`src/rtl/pc_ctrl_pkg.sv`:
```
// pc_ctrl_pkg: shared state encoding and default parameters for the PC fetch controller
package pc_ctrl_pkg;
   typedef enum logic [2:0] {
      ST_IDLE, ST_INIT, ST_FETCH, ST_WAIT, ST_ISSUE, ST_UPDATE, ST_HALTED, ST_ERROR
   } state_e;
   localparam int          PC_WIDTH_D     = 32;
   localparam logic [31:0] RESET_VECTOR_D = 32'h0000_0000;
   localparam int          PC_STEP_D      = 4;
   localparam int          MAX_WAIT_D     = 15;
endpackage

```
`src/rtl/pc_wait_timer.sv`:
```
// pc_wait_timer: clear/enable counter whose tc flags the last allowed un-acked wait cycle
module pc_wait_timer #(
   parameter int MAX = 15
) (
   input  logic clk,
   input  logic rst,
   input  logic clr,
   input  logic en,
   output logic tc
);
   localparam int W = $clog2(MAX + 1);
   logic [W-1:0] cnt_q, cnt_d;
   always_comb cnt_d = clr ? '0 : en ? cnt_q + W'(1) : cnt_q;
   always_ff @(posedge clk) begin
      if (rst) cnt_q <= '0;
      else     cnt_q <= cnt_d;
   end
   assign tc = cnt_q == W'(MAX - 1);
endmodule

```
`src/rtl/pc_fetch_ctrl.sv`:
```
// pc_fetch_ctrl: PC fetch sequencer; PC_ALIGN_CHECK_EN adds misaligned-redirect trap and misalign_err
module pc_fetch_ctrl import pc_ctrl_pkg::*; #(
   parameter int                  PC_WIDTH     = PC_WIDTH_D,
   parameter logic [PC_WIDTH-1:0] RESET_VECTOR = PC_WIDTH'(RESET_VECTOR_D),
   parameter int                  PC_STEP      = PC_STEP_D,
   parameter int                  MAX_WAIT     = MAX_WAIT_D
) (
   input  logic                clk,
   input  logic                rst,
   input  logic                start,
   input  logic                halt,
   output logic                imem_req,
   output logic [PC_WIDTH-1:0] imem_addr,
   input  logic                imem_ack,
   input  logic [31:0]         imem_rdata,
   output logic [31:0]         instr,
   output logic                instr_valid,
   input  logic                instr_ready,
   input  logic                redirect_valid,
   input  logic [PC_WIDTH-1:0] redirect_target,
   output logic [PC_WIDTH-1:0] pc_in,
   output logic                pc_ld,
   input  logic [PC_WIDTH-1:0] pc_out,
   output logic [31:0]         instr_count,
   output logic                busy,
   output logic                timeout_err
`ifdef PC_ALIGN_CHECK_EN
   ,output logic               misalign_err
`endif
);
   state_e              state_q, state_d;
   logic [31:0]         instr_q, instr_d, count_q, count_d;
   logic [PC_WIDTH-1:0] next_pc_q, next_pc_d;
   logic                timeout_q, timeout_d, wait_clr, wait_en, wait_tc, bad_tgt;
`ifdef PC_ALIGN_CHECK_EN
   logic                misalign_q, misalign_d;
   assign bad_tgt      = redirect_valid && redirect_target[1:0] != 2'b00;
   assign misalign_d   = misalign_q | (state_q == ST_ISSUE && instr_ready && bad_tgt);
   assign misalign_err = misalign_q;
   always_ff @(posedge clk) begin
      if (rst) misalign_q <= 1'b0;
      else     misalign_q <= misalign_d;
   end
`else
   assign bad_tgt = 1'b0;
`endif
   pc_wait_timer #(.MAX(MAX_WAIT)) u_timer (
      .clk(clk), .rst(rst), .clr(wait_clr), .en(wait_en), .tc(wait_tc)
   );
   always_comb begin
      state_d   = state_q;
      instr_d   = instr_q;
      count_d   = count_q;
      next_pc_d = next_pc_q;
      timeout_d = timeout_q;
      wait_clr  = 1'b0;
      wait_en   = 1'b0;
      case (state_q)
         ST_IDLE:   state_d = start ? ST_INIT : ST_IDLE;
         ST_INIT:   state_d = ST_FETCH;
         ST_FETCH, ST_WAIT: begin
            if (imem_ack) begin
               instr_d = imem_rdata;
               state_d = ST_ISSUE;
            end else if (state_q == ST_FETCH) begin
               wait_clr = 1'b1;
               state_d  = ST_WAIT;
            end else begin
               wait_en = 1'b1;
               if (wait_tc) begin
                  timeout_d = 1'b1;
                  state_d   = ST_ERROR;
               end
            end
         end
         ST_ISSUE: begin
            if (instr_ready && bad_tgt) state_d = ST_ERROR;
            else if (instr_ready) begin
               count_d   = count_q + 32'd1;
               next_pc_d = redirect_valid ? redirect_target : pc_out + PC_WIDTH'(PC_STEP);
               state_d   = ST_UPDATE;
            end
         end
         ST_UPDATE: state_d = halt ? ST_HALTED : ST_FETCH;
         ST_HALTED: state_d = (start && !halt) ? ST_FETCH : ST_HALTED;
         ST_ERROR:  state_d = ST_ERROR;
         default:   state_d = ST_IDLE;
      endcase
   end
   always_ff @(posedge clk) begin
      if (rst) begin
         state_q   <= ST_IDLE;
         instr_q   <= '0;
         count_q   <= '0;
         next_pc_q <= '0;
         timeout_q <= 1'b0;
      end else begin
         state_q   <= state_d;
         instr_q   <= instr_d;
         count_q   <= count_d;
         next_pc_q <= next_pc_d;
         timeout_q <= timeout_d;
      end
   end
   assign imem_req    = state_q == ST_FETCH || state_q == ST_WAIT;
   assign imem_addr   = imem_req ? pc_out : '0;
   assign instr_valid = state_q == ST_ISSUE;
   assign instr       = instr_q;
   assign pc_ld       = state_q == ST_INIT || state_q == ST_UPDATE;
   assign pc_in       = state_q == ST_INIT ? RESET_VECTOR : next_pc_q;
   assign instr_count = count_q;
   assign busy        = !(state_q == ST_IDLE || state_q == ST_HALTED || state_q == ST_ERROR);
   assign timeout_err = timeout_q;
endmodule

```
`config.mk`:
```
export PLATFORM = ihp-sg13g2
export DESIGN_NAME = pc_fetch_ctrl
export DESIGN_NICKNAME = d
export VERILOG_FILES = /design/src/rtl/pc_ctrl_pkg.sv /design/src/rtl/pc_wait_timer.sv /design/src/rtl/pc_fetch_ctrl.sv
export SDC_FILE = /design/constraint.sdc
export NUM_CORES = 1
export LEC_CHECK = 0
export BUFFER_PORTS_ARGS = -buffer_cell sg13g2_buf_2
export CORE_ASPECT_RATIO = 1.5
export CORE_MARGIN = 22
export CORE_UTILIZATION = 55
export CTS_CLUSTER_SIZE = 5
export DETAILED_ROUTE_END_ITERATION = 8
export PLACE_DENSITY = 0.95
export SYNTH_ARGS = -nofsm -noshare
export SYNTH_HDL_FRONTEND = slang
export SYNTH_SLANG_ARGS = --single-unit
```
`constraint.sdc`:
```
create_clock -name clk -period 3.4 [get_ports clk]
set_clock_uncertainty 0.15 [all_clocks]
set_input_delay 1.02 -clock clk [delete_from_list [all_inputs] [get_ports clk]]
set_output_delay 1.02 -clock clk [all_outputs]
set_load 0.02 [all_outputs]
```
## Word-level counts from Yosys, hierarchy flattened

Cells that the tools add are included.
W data, S select, Z words.

- Input bits: 103
- Memory bits (writable): 0
- Bits in latches: 0
- Memories kept: 0
- Logic and storage cells: 52
- ROM bits: 0
- Bits in registers: 104

- Add/sub/neg operators: 3
- $lt $le $gt $ge: 0
- Bitwise operators: 2
- Shifts and indexed selects: 0
- Multiply operators: 0
- Eq/ne operators: 10
- Reduce and logical (&&, ||, !) cells: 14
- Div/mod/pow operators: 0
- Multiplexer cells: 17

Operator list:

| operator | count |
|---|---|
| $mux W32 | 3 |
| $add A32 B1 Y32 const B | 1 |
| $add A32 B3 Y32 const B | 1 |
| $pmux W3 S7 | 1 |
| $mux W3 | 6 |
| $eq A3 B3 Y1 const B | 4 |
| $mux W1 | 7 |
| $eq A3 B2 Y1 const B | 2 |
| $reduce_and A2 Y1 | 3 |
| $add A4 B1 Y4 const B | 1 |
| $eq A4 B4 Y1 const B | 1 |
| $logic_or A1 B1 Y1 | 4 |
| $ne A4 B3 Y1 const B | 1 |
| $reduce_and A4 Y1 | 1 |
| $reduce_or A2 Y1 | 2 |
| $eq A3 B1 Y1 const B | 1 |
| $logic_not A3 Y1 | 1 |
| $logic_not A1 Y1 | 2 |
| $ne A2 B1 Y1 const B | 1 |
| $not A1 Y1 | 2 |
| $logic_and A1 B1 Y1 | 1 |

## Logic depth before layout (Yosys ltp)

Gate-level depths: netlist of run 1.

- Word-level depth: 5
- Mapped depth: 8
- Gate-level depth less buffers: 5

## Hierarchy

Synthesis of run 1 repeated with hierarchy kept, for this count alone.

- Cell total of the unflattened synthesis: 726
- Area, all modules: 10968.0 um^2

By module, submodules not included:

| module | cells each | area an instance (um^2) | times used | seq. area each (um^2) |
|---|---|---|---|---|
| pc_fetch_ctrl | 708 | 10616.1 | 1 | 4898.9 |
| pc_wait_timer | 18 | 352.0 | 1 | 196.0 |

## Worst setup path before layout of run 1

Ideal clock, no wire load.

- Path kind: input to output
- Start point: in pc_out[6]
- End point: out imem_addr[6]
- Setup slack: 0.909 ns
- Data arrival time: 1.321 ns
- Stages: 2
- Buffers on the path: 1
- Path through: buf_1 -> and2_1

- Cells in the longest elaborated chain, start to end: 1

Ends and longest elaborated chain:

| item | line | source |
|---|---|---|
| from (decl) | pc_fetch_ctrl.sv:23 | `input logic [PC_WIDTH-1:0] pc_out,` |
| $mux W32 | pc_fetch_ctrl.sv:106 | `assign imem_addr = imem_req ? pc_out : '0;` |
| to (decl) | pc_fetch_ctrl.sv:13 | `output logic [PC_WIDTH-1:0] imem_addr,` |

Every way passes these cells.

## Worst setup path after layout of run 1

- Start point: reg state_q[0]
- End point: out pc_in[21]

- Cells in the longest elaborated chain, start to end: 2

Ends and longest elaborated chain:

| item | line | source |
|---|---|---|
| from (decl) | pc_fetch_ctrl.sv:31 | `state_e state_q, state_d;` |
| from (signal assigned) | pc_fetch_ctrl.sv:98 | `state_q <= state_d;` |
| $eq A3 B1 Y1 | pc_fetch_ctrl.sv:110 | `assign pc_in = state_q == ST_INIT ? RESET_VECTOR : next_pc_q;` |
| $mux W32 | pc_fetch_ctrl.sv:110 |  |
| to (decl) | pc_fetch_ctrl.sv:21 | `output logic [PC_WIDTH-1:0] pc_in,` |

Every way passes these cells.

==> impl_metrics.ini, run 1 <==
[cts]
cts_resized = 0
numClockSinks = 104
postCtsHoldBufs = 0
numCtsBuffers = 17
post_cts.repair.setup_buffers = 0
cts_tree = done
path_clk_slew_ns = 0.03
clk_path_buf_depth = 2
clk_latency_ns = 0.29
htree_levels = 4
root_buffer = buf_8

[power]
leakagePower_uw = 0.398
cellPowerDensity_nw_per_um2 = 211
ir_drop_mv = 3.10

[routing]
drtAntennaViolNets = 0
drc_errors = 0
dr.first_iter.drc_count = 307
wl_per_cell_um = 25.5
via_per_inst = 5.50
dr.pass1.iters = 4
wl_um = 27900
num_vias = 6015

[worst_setup_path]
crit_required_ns = 2.23
critPathKind = register to primary output
crit_end = pc_in[21]
worst-r2r-setup-slack_ns = 1.55
worstReg2RegStart = instr_count[5]
cp-start-kind = register
cp_max_fo = 8
crit_path_end_kind = primary output
rr_worst_depth = 6
regToRegEndpoint = instr_count[30]
worstSetupStartpoint = state_q[0]
cp.arrival_ns = 1.69

[yosys]
synthesis.instances = 728
synth_top_area_frac = 0.470
synth.distinct_cells = 31
syn_area_per_cell_um2 = 14.9
ys_ff_latch = 104
synthTopCellsByArea = dfrbpq_1 (47%), nand2_1 (8.0%), a21oi_1 (6.5%)
ys_seq_area_frac = 0.470
yosysTopAreaCell = dfrbpq_1
yosys_warnings = 1
synth_area_um2 = 10900

[place]
place.gp.congestion = 0.622
dp_hpwl_um = 22800
port_buffers = 235

[floorplan]
tap-cell-count = 0
dieArea_um2 = 34300
die_width_um = 159
die_h_um = 216
io_pins = 236
core_um2 = 19400
rows = 45
floorplan.initialDensity = 0.558

[cells_and_area]
final_common_cell = buf_2
final_cell_mix = buf_2 (235), nand2_1 (119), dfrbpq_1 (104), tiehi (104), a21oi_1 (78)
n_antenna_cell = 0
drive_above_1_share = 0.233
nNetsFinal = 1191
syn_to_final_growth_pct = 33.9
utilization = 0.748

[timing]
drv_fanout = 1
worst_pin_slew_ns = 0.638
min_period_over_period = 0.840
slew_viol_final = 0
min_period_ns = 2.86
fin_tns_setup_ns = 0
rsz0062_at_grt = no
clock.fmax_mhz = 350
slew_headroom = 0.746
setup_viol = 0
finalHoldViolations = 0

[outcome]
status = finished, violations left
violations = fanout limit

[hold_path]
min_path_type = register to register

[grt]
grt_overflow = 0
grt_max_degree = 17
antenna_found_initial = 0
grtUsageTotal = 0.108
grt_pass1_vias = 5762
grt_pass1_wl_um = 41800

[run]
max_cap_violations = 0
-- power by group --
group	internal, µW	switching, µW
combinational	114	180
clock	711	359
sequential	1690	12.4
total	2520	552
-- flip-flops by register name, summed over array words and instances (netlist names) --
register       cells
instr_count       32
state_q            3
next_pc_q         32
instr             32
u_timer.cnt_q      4
timeout_err        1
-- stage by stage --
step / instances / hold slack (ns) / power (µW) / setup WS [ns] / instance area [µm²]
2_1_floorplan: 831 / 0.110 / 1880 / 0.909 / 11600
3_3_place_gp: 1069 / 0.124 / 2000 / 0.854 / 13700
3_5_place_dp: 1069 / 0.130 / 2010 / 0.811 / 13700
4_1_cts: 1094 / 0.137 / 3080 / 0.504 / 14500
5_1_grt: 1094 / 0.149 / 3160 / 0.377 / 14500
6_report: 1094 / 0.133 / 3070 / 0.545 / 14500
-- worst max-delay path, stage by stage (launching register included) --
cell	delay (ns)
dfrbpq_1	0.28
inv_1	0.12
nor3_1	0.53
buf_1	0.28
nor2b_1	0.07
buf_2	0.12
-- metal layers --
layer   up-vias  GRT usage  wire (µm)
Metal2     2668      0.289      14900
Metal3      214      0.158      11900
Metal1     3130          -          -
Metal4        3   0.000787       1050
Metal5        -          0         26
-- synthesized netlist by cell type --
master and count:
nand2_1 119, dfrbpq_1 104, a21oi_1 78, nor2_1 57, buf_1 49, and2_1 41
nand3_1 35, nor2b_1 34, xor2_1 31, nand4_1 24, o21ai_1 24, inv_1 22
xnor2_1 22, a21o_1 19, nor3_1 16, and4_1 8, and3_1 7, buf_2 6
nand2b_1 6, nor4_1 6, or3_1 4, or4_1 4, a22oi_1 2, mux2_1 2
nor4_2 2, a221oi_1 1, buf_4 1, nand2b_2 1, nand3b_1 1, or2_1 1
tiehi 1
-- kinds of logic after synthesis --
group,count (synthesis),share of synthesized area
compound gates,124,0.111
xor+xnor,53,0.0709
buf+inv,78,0.0502
flops,104,0.470
mux,2,0.00334
other cells,1,0.000669
simple gates,366,0.294
-- worst min-delay path by stage --
stage | start | endpoint | slack, ns | cells past startpoint
final | timeout_err | timeout_err | 0.13 | 2
after global placement | timeout_err | timeout_err | 0.12 | 2
after CTS | timeout_err | timeout_err | 0.14 | 2
after floorplan | next_pc_q[18] | next_pc_q[18] | 0.11 | 2
after global routing | next_pc_q[18] | next_pc_q[18] | 0.15 | 2
after detailed placement | timeout_err | timeout_err | 0.13 | 2
-- cell type report --
| type | count | area [µm²] |
|---|---|---|
| clock buffers | 17 | 749 |
| clock inverters | 8 | 43.5 |
| fillers | 869 | 4910 |
| inverters | 22 | 120 |
| multi-input cells | 545 | 5200 |
| flip-flops and latches | 104 | 5090 |
| tie cells | 104 | 755 |
| repair buffers | 294 | 2560 |
Power figures use the tool's default switching activity.
==> inputs of run 2 (changes only) <==
CORE_UTILIZATION = 52   (was 55)
PLACE_DENSITY = 0.94   (was 0.95)
clock period = 2.93 ns   (was 3.4 ns; I/O delays follow)
==> run 2 against run 1 <==
Against the previous run:
- the flow still finishes with violations (fanout limit)
- routed wire length is 0.33% higher
- sequential cell count is the same
- hold slack better by 0.0020 ns
- non-clock buffer count grew 6
- count of clock-buffer cells in the layout unchanged
==> impl_metrics.ini, run 2 (synthesized netlist as in run 1, its figures left out) <==
[cells_and_area]
drive_above_1_share = 0.232
final_common_cell = buf_2
design_area_um2 = 14600
syn_to_final_growth_pct = 34.3
final_cell_mix = buf_2 (235), nand2_1 (119), dfrbpq_1 (104), tiehi (104), a21oi_1 (78)
n_antenna_cell = 0
nNetsFinal = 1197

[grt]
grt_pass1_wl_um = 41600
grt_pass1_vias = 5846
grt_overflow = 0
grtUsageTotal = 0.105
grt_max_degree = 17
antenna_found_initial = 0

[cts]
numCtsBuffers = 17
path_clk_slew_ns = 0.03
numClockSinks = 104
postCtsHoldBufs = 0
post_cts.repair.setup_buffers = 0
clk_path_buf_depth = 2
root_buffer = buf_8
cts_tree = done
cts_resized = 0
clk_latency_ns = 0.30
htree_levels = 4

[timing]
clock.fmax_mhz = 391
fin_tns_setup_ns = 0
slew_viol_final = 0
min_period_over_period = 0.874
min_period_ns = 2.56
setup_viol = 0
slew_headroom = 0.827
finalHoldViolations = 0
rsz0062_at_grt = no
drv_fanout = 1
worst_pin_slew_ns = 0.434

[worst_setup_path]
crit_top_cell = buf_1
crit_required_ns = 1.90
cp_max_fo = 8
critPathMaxStageDelay_ns = 0.28
crit_path_end_kind = primary output
regToRegEndpoint = instr_count[30]
worstReg2RegStart = instr_count[6]
rr_worst_depth = 6
worstPathCellList = nor2b_1, buf_1, buf_1, and2_1, buf_2
slowest_stage = nor2b_1
cp.arrival_ns = 1.53
worst-r2r-setup-slack_ns = 1.06
cp-start-kind = register
critPathKind = register to primary output

[floorplan]
die_h_um = 221
dieArea_um2 = 35800
die_width_um = 162
core_um2 = 20400
io_pins = 236
rows = 46
floorplan.initialDensity = 0.531
tap-cell-count = 0

[power]
cellPowerDensity_nw_per_um2 = 244
leakagePower_uw = 0.453
ir_drop_mv = 27.1

[hold_path]
hold_start = next_pc_q[18]
hold_path_depth = 2
min_path_type = register to register
holdPathEnd = next_pc_q[18]

[place]
port_buffers = 235
dp_hpwl_um = 22900
place.gp.congestion = 0.619
placed_area_um2 = 13800

[routing]
wl_per_cell_um = 25.4
num_vias = 6012
via_per_inst = 5.47
dr.first_iter.drc_count = 309
wl_um = 28000
drc_errors = 0
drtAntennaViolNets = 0
dr.pass1.iters = 5

[outcome]
status = finished, violations left
violations = fanout limit

[run]
max_cap_violations = 0
## run 2: changes by cell type in the layout (fill, tap and decap cells not counted), sizes merged
cell  before  now
buf      311  317
## run 2: final cells by class
class | count | area [µm²]
repair buffers | 300 | 2600
clock buffers | 17 | 749
multi-input cells | 545 | 5200
tie cells | 104 | 755
fillers | 970 | 5880
clock inverters | 8 | 43.5
flip-flops and latches | 104 | 5090
inverters | 22 | 120
## run 2: power by group
part	total, µW	switching (µW)	internal (µW)
clock network	1240	412	825
logic	342	208	134
registers	1980	13.8	1970
total	3560	634	2930
## run 2: worst max path at each step
stage | start | to | slack (ns) | cells past startpoint
after floorplan | pc_out[6] | imem_addr[6] | 0.72 | 2
after global placement | pc_out[2] | next_pc_q[30] | 0.54 | 7
after detailed placement | pc_out[2] | next_pc_q[30] | 0.47 | 7
after CTS | state_q[1] | imem_addr[4] | 0.34 | 5
after global routing | state_q[1] | imem_addr[4] | 0.23 | 5
final | state_q[1] | imem_addr[4] | 0.37 | 5
## run 2: routing by layer
layer	wire, µm	global-route usage	up-vias
Metal2	14800	0.275	2689
Metal4	890	0.000894	2
Metal3	12300	0.157	184
Metal1	-	-	3137
Metal5	5	0	-
## run 2: stage by stage
step / hold WS [ns] / util / instances / setup WS [ns] / total power [µW]
3_3_place_gp: 0.124 / 0.674 / 1075 / 0.543 / 2320
5_1_grt: 0.155 / 0.713 / 1100 / 0.227 / 3660
2_1_floorplan: 0.110 / - / 831 / 0.721 / 2180
4_1_cts: 0.137 / 0.713 / 1100 / 0.340 / 3580
3_5_place_dp: 0.129 / 0.674 / 1075 / 0.475 / 2330
6_report: 0.135 / 0.713 / 1100 / 0.370 / 3560
## run 2: critical path: cells and delay by family (launching register included)
family	cells	cell delay [ns]
flip-flops	1	0.22
buffers and inverters	3	0.59
AND/OR/NAND/NOR	2	0.42
==> inputs of run 3 (changes only) <==
ABC_CLOCK_PERIOD_IN_PS = 2930   (was unset)
SYNTH_HIERARCHICAL = 1   (was unset)
==> run 3 against run 2 <==
Against the previous run:
- the flow still finishes with violations (fanout limit)
- die area rose by 0.83%
- register-to-register slack is essentially flat
- area after synthesis rose by 1.1%
- sequential cell count is the same
- routed wire length is 3.1% lower
- non-clock buffer count shrank 3
- critical endpoint is now pc_in[23]
- sequential power barely moved
- worst setup slack improved by 0.011 ns
- sequential share of layout area barely moved
- final cell count decreased by 0.64%
==> impl_metrics.ini, run 3 <==
[cts]
numClockSinks = 104
postCtsHoldBufs = 0
clk_latency_ns = 0.30
path_clk_slew_ns = 0.03
cts_tree = done
cts_resized = 0
clk_path_buf_depth = 2
numCtsBuffers = 17
htree_levels = 4
post_cts.repair.setup_buffers = 0
root_buffer = buf_8

[grt]
antenna_found_initial = 0
grt_pass1_vias = 5852
grtUsageTotal = 0.101
grt_pass1_wl_um = 40700
grt_overflow = 0
grt_max_degree = 17

[worst_setup_path]
crit_path_end_kind = primary output
path_buf_inv = 2
critPathKind = register to primary output
cp.arrival_ns = 1.52
cp-start-kind = register
crit_top_cell = nor2b_1
crit_required_ns = 1.90
critPathMaxStageDelay_ns = 0.36
crit_family = simple AND/OR/NAND/NOR gates
slowest_stage = nor2b_1
cp_max_fo = 8
worstPathCellList = nor2b_1, nor2b_1, buf_1, nor2b_1, buf_2

[cells_and_area]
final_common_cell = buf_2
n_antenna_cell = 0
fillers = 975
nNetsFinal = 1190
syn_to_final_growth_pct = 33.0
drive_above_1_share = 0.242
final_cell_mix = buf_2 (238), nand2_1 (114), dfrbpq_1 (104), tiehi (104), buf_1 (59)
design_area_um2 = 14600

[routing]
dr.pass1.iters = 5
dr.first_iter.drc_count = 341
drtAntennaViolNets = 0
drc_errors = 0
wl_per_cell_um = 24.8
wl_metal4_um = 803
via_per_inst = 5.47
wl_um = 27100
wl_metal2_um = 14300
num_vias = 5978
metal3_length_um = 12000

[floorplan]
io_pins = 236
die_width_um = 163
dieArea_um2 = 36100
die_h_um = 222
core_um2 = 20500
rows = 46
floorplan.initialDensity = 0.534
tap-cell-count = 0

[outcome]
status = finished, violations left
violations = fanout limit

[power]
cellPowerDensity_nw_per_um2 = 244
leakagePower_uw = 0.459
ir_drop_mv = 4.35

[place]
port_buffers = 235
dp_slack_ns = 0.487
dp_hpwl_um = 22700
placed_area_um2 = 13800
place.gp.congestion = 0.610

[timing]
worst_pin_slew_ns = 0.438
drv_fanout = 1
slew_headroom = 0.825
fin_tns_setup_ns = 0
min_period_over_period = 0.870
finalHoldViolations = 0
setup_viol = 0
min_period_ns = 2.55
setup_slack_ns = 0.382
clock.fmax_mhz = 392
timing.hold.ws_ns = 0.143
rsz0062_at_grt = no
slew_viol_final = 0

[yosys]
yosysTopAreaCell = dfrbpq_1
syn_area_per_cell_um2 = 15.1
synth_flop_cell = dfrbpq_1
synth.distinct_cells = 34
yosys-top-cells-count = nand2_1 (114), dfrbpq_1 (104), a21oi_1 (58), nor2_1 (53), buf_1 (47)
yosysMostFrequentCell = nand2_1
synthTopCellsByArea = dfrbpq_1 (46%), nand2_1 (7.5%), a21oi_1 (4.8%)
yosys_warnings = 4
synthesis.instances = 726
synth_top_area_frac = 0.465
ys_ff_latch = 104
ys_seq_area_frac = 0.465
synth_area_um2 = 11000

[run]
max_cap_violations = 0

[hold_path]
min_path_type = register to register
run 3: changes by cell type in the layout (fill, tap and decap cells not counted), sizes merged, moves of 5 or more:
cell,before,now
o21ai,24,41
a21oi,78,62
nor2b,34,44
nand3,35,26
nor3,16,24
a21o,19,12
xor2,31,24
inv,30,25
nand2,119,114
run 3: path summary, 6_finish.rpt:
path	start	to	slack (ns)	cells past startpoint
max	state_q[0]	pc_in[23]	0.38	5
min	next_pc_q[15]	next_pc_q[15]	0.14	2
max reg2reg	state_q[1]	instr_count[31]	1.05	7
min reg2reg	next_pc_q[15]	next_pc_q[15]	0.14	2
run 3: logic make-up after synthesis:
| group | count (synthesis) | synth area share |
|---|---|---|
| other | 2 | 0.00132 |
| AO/OA/AOI/OAI | 117 | 0.104 |
| multiplexers | 5 | 0.00827 |
| flip-flops | 104 | 0.465 |
| buffers and inverters | 74 | 0.0543 |
| AND/OR/NAND/NOR | 375 | 0.303 |
| XOR/XNOR | 49 | 0.0648 |
run 3: layout make-up:
| class | count | area, µm² | share of cell area |
|---|---|---|---|
| sequential | 104 | 5090 | 0.349 |
| clock buffer | 17 | 749 | 0.0514 |
| timing repair buffer | 297 | 2590 | 0.177 |
| inverter | 17 | 92.5 | 0.00634 |
| multi-input combinational | 546 | 5260 | 0.361 |
| tie | 104 | 755 | 0.0517 |
| clock inverter | 8 | 43.5 | 0.00299 |
run 3: metrics by stage:
step | util | instances | power (µW)
finish | 0.710 | 1093 | 3560
global route | 0.710 | 1093 | 3660
CTS | 0.710 | 1093 | 3570
detailed placement | 0.672 | 1068 | 2330
global placement | 0.672 | 1068 | 2330
floorplan | - | 828 | 2190
run 3: worst register-to-register path: stages, from the launching register on:
cell and delay [ns]:
dfrbpq_1 0.19, buf_1 0.13, nand2b_2 0.17, nor4_2 0.34
nand4_1 0.32, buf_1 0.21, or3_1 0.19, a21oi_2 0.07
run 3: power breakdown:
group | internal, µW | switching, µW | total (µW)
Combinational | 134 | 206 | 341
Sequential | 1970 | 12.8 | 1980
Clock | 825 | 411 | 1240
run 3: per-layer routing:
| metal | global-route usage | vias up | part of all wire |
|---|---|---|---|
| Metal1 | - | 3142 | - |
| Metal2 | 0.263 | 2693 | 0.53 |
| Metal3 | 0.151 | 143 | 0.44 |
| Metal4 | 0.00178 | 0 | 0.030 |
| Metal5 | 0 | - | 0 |
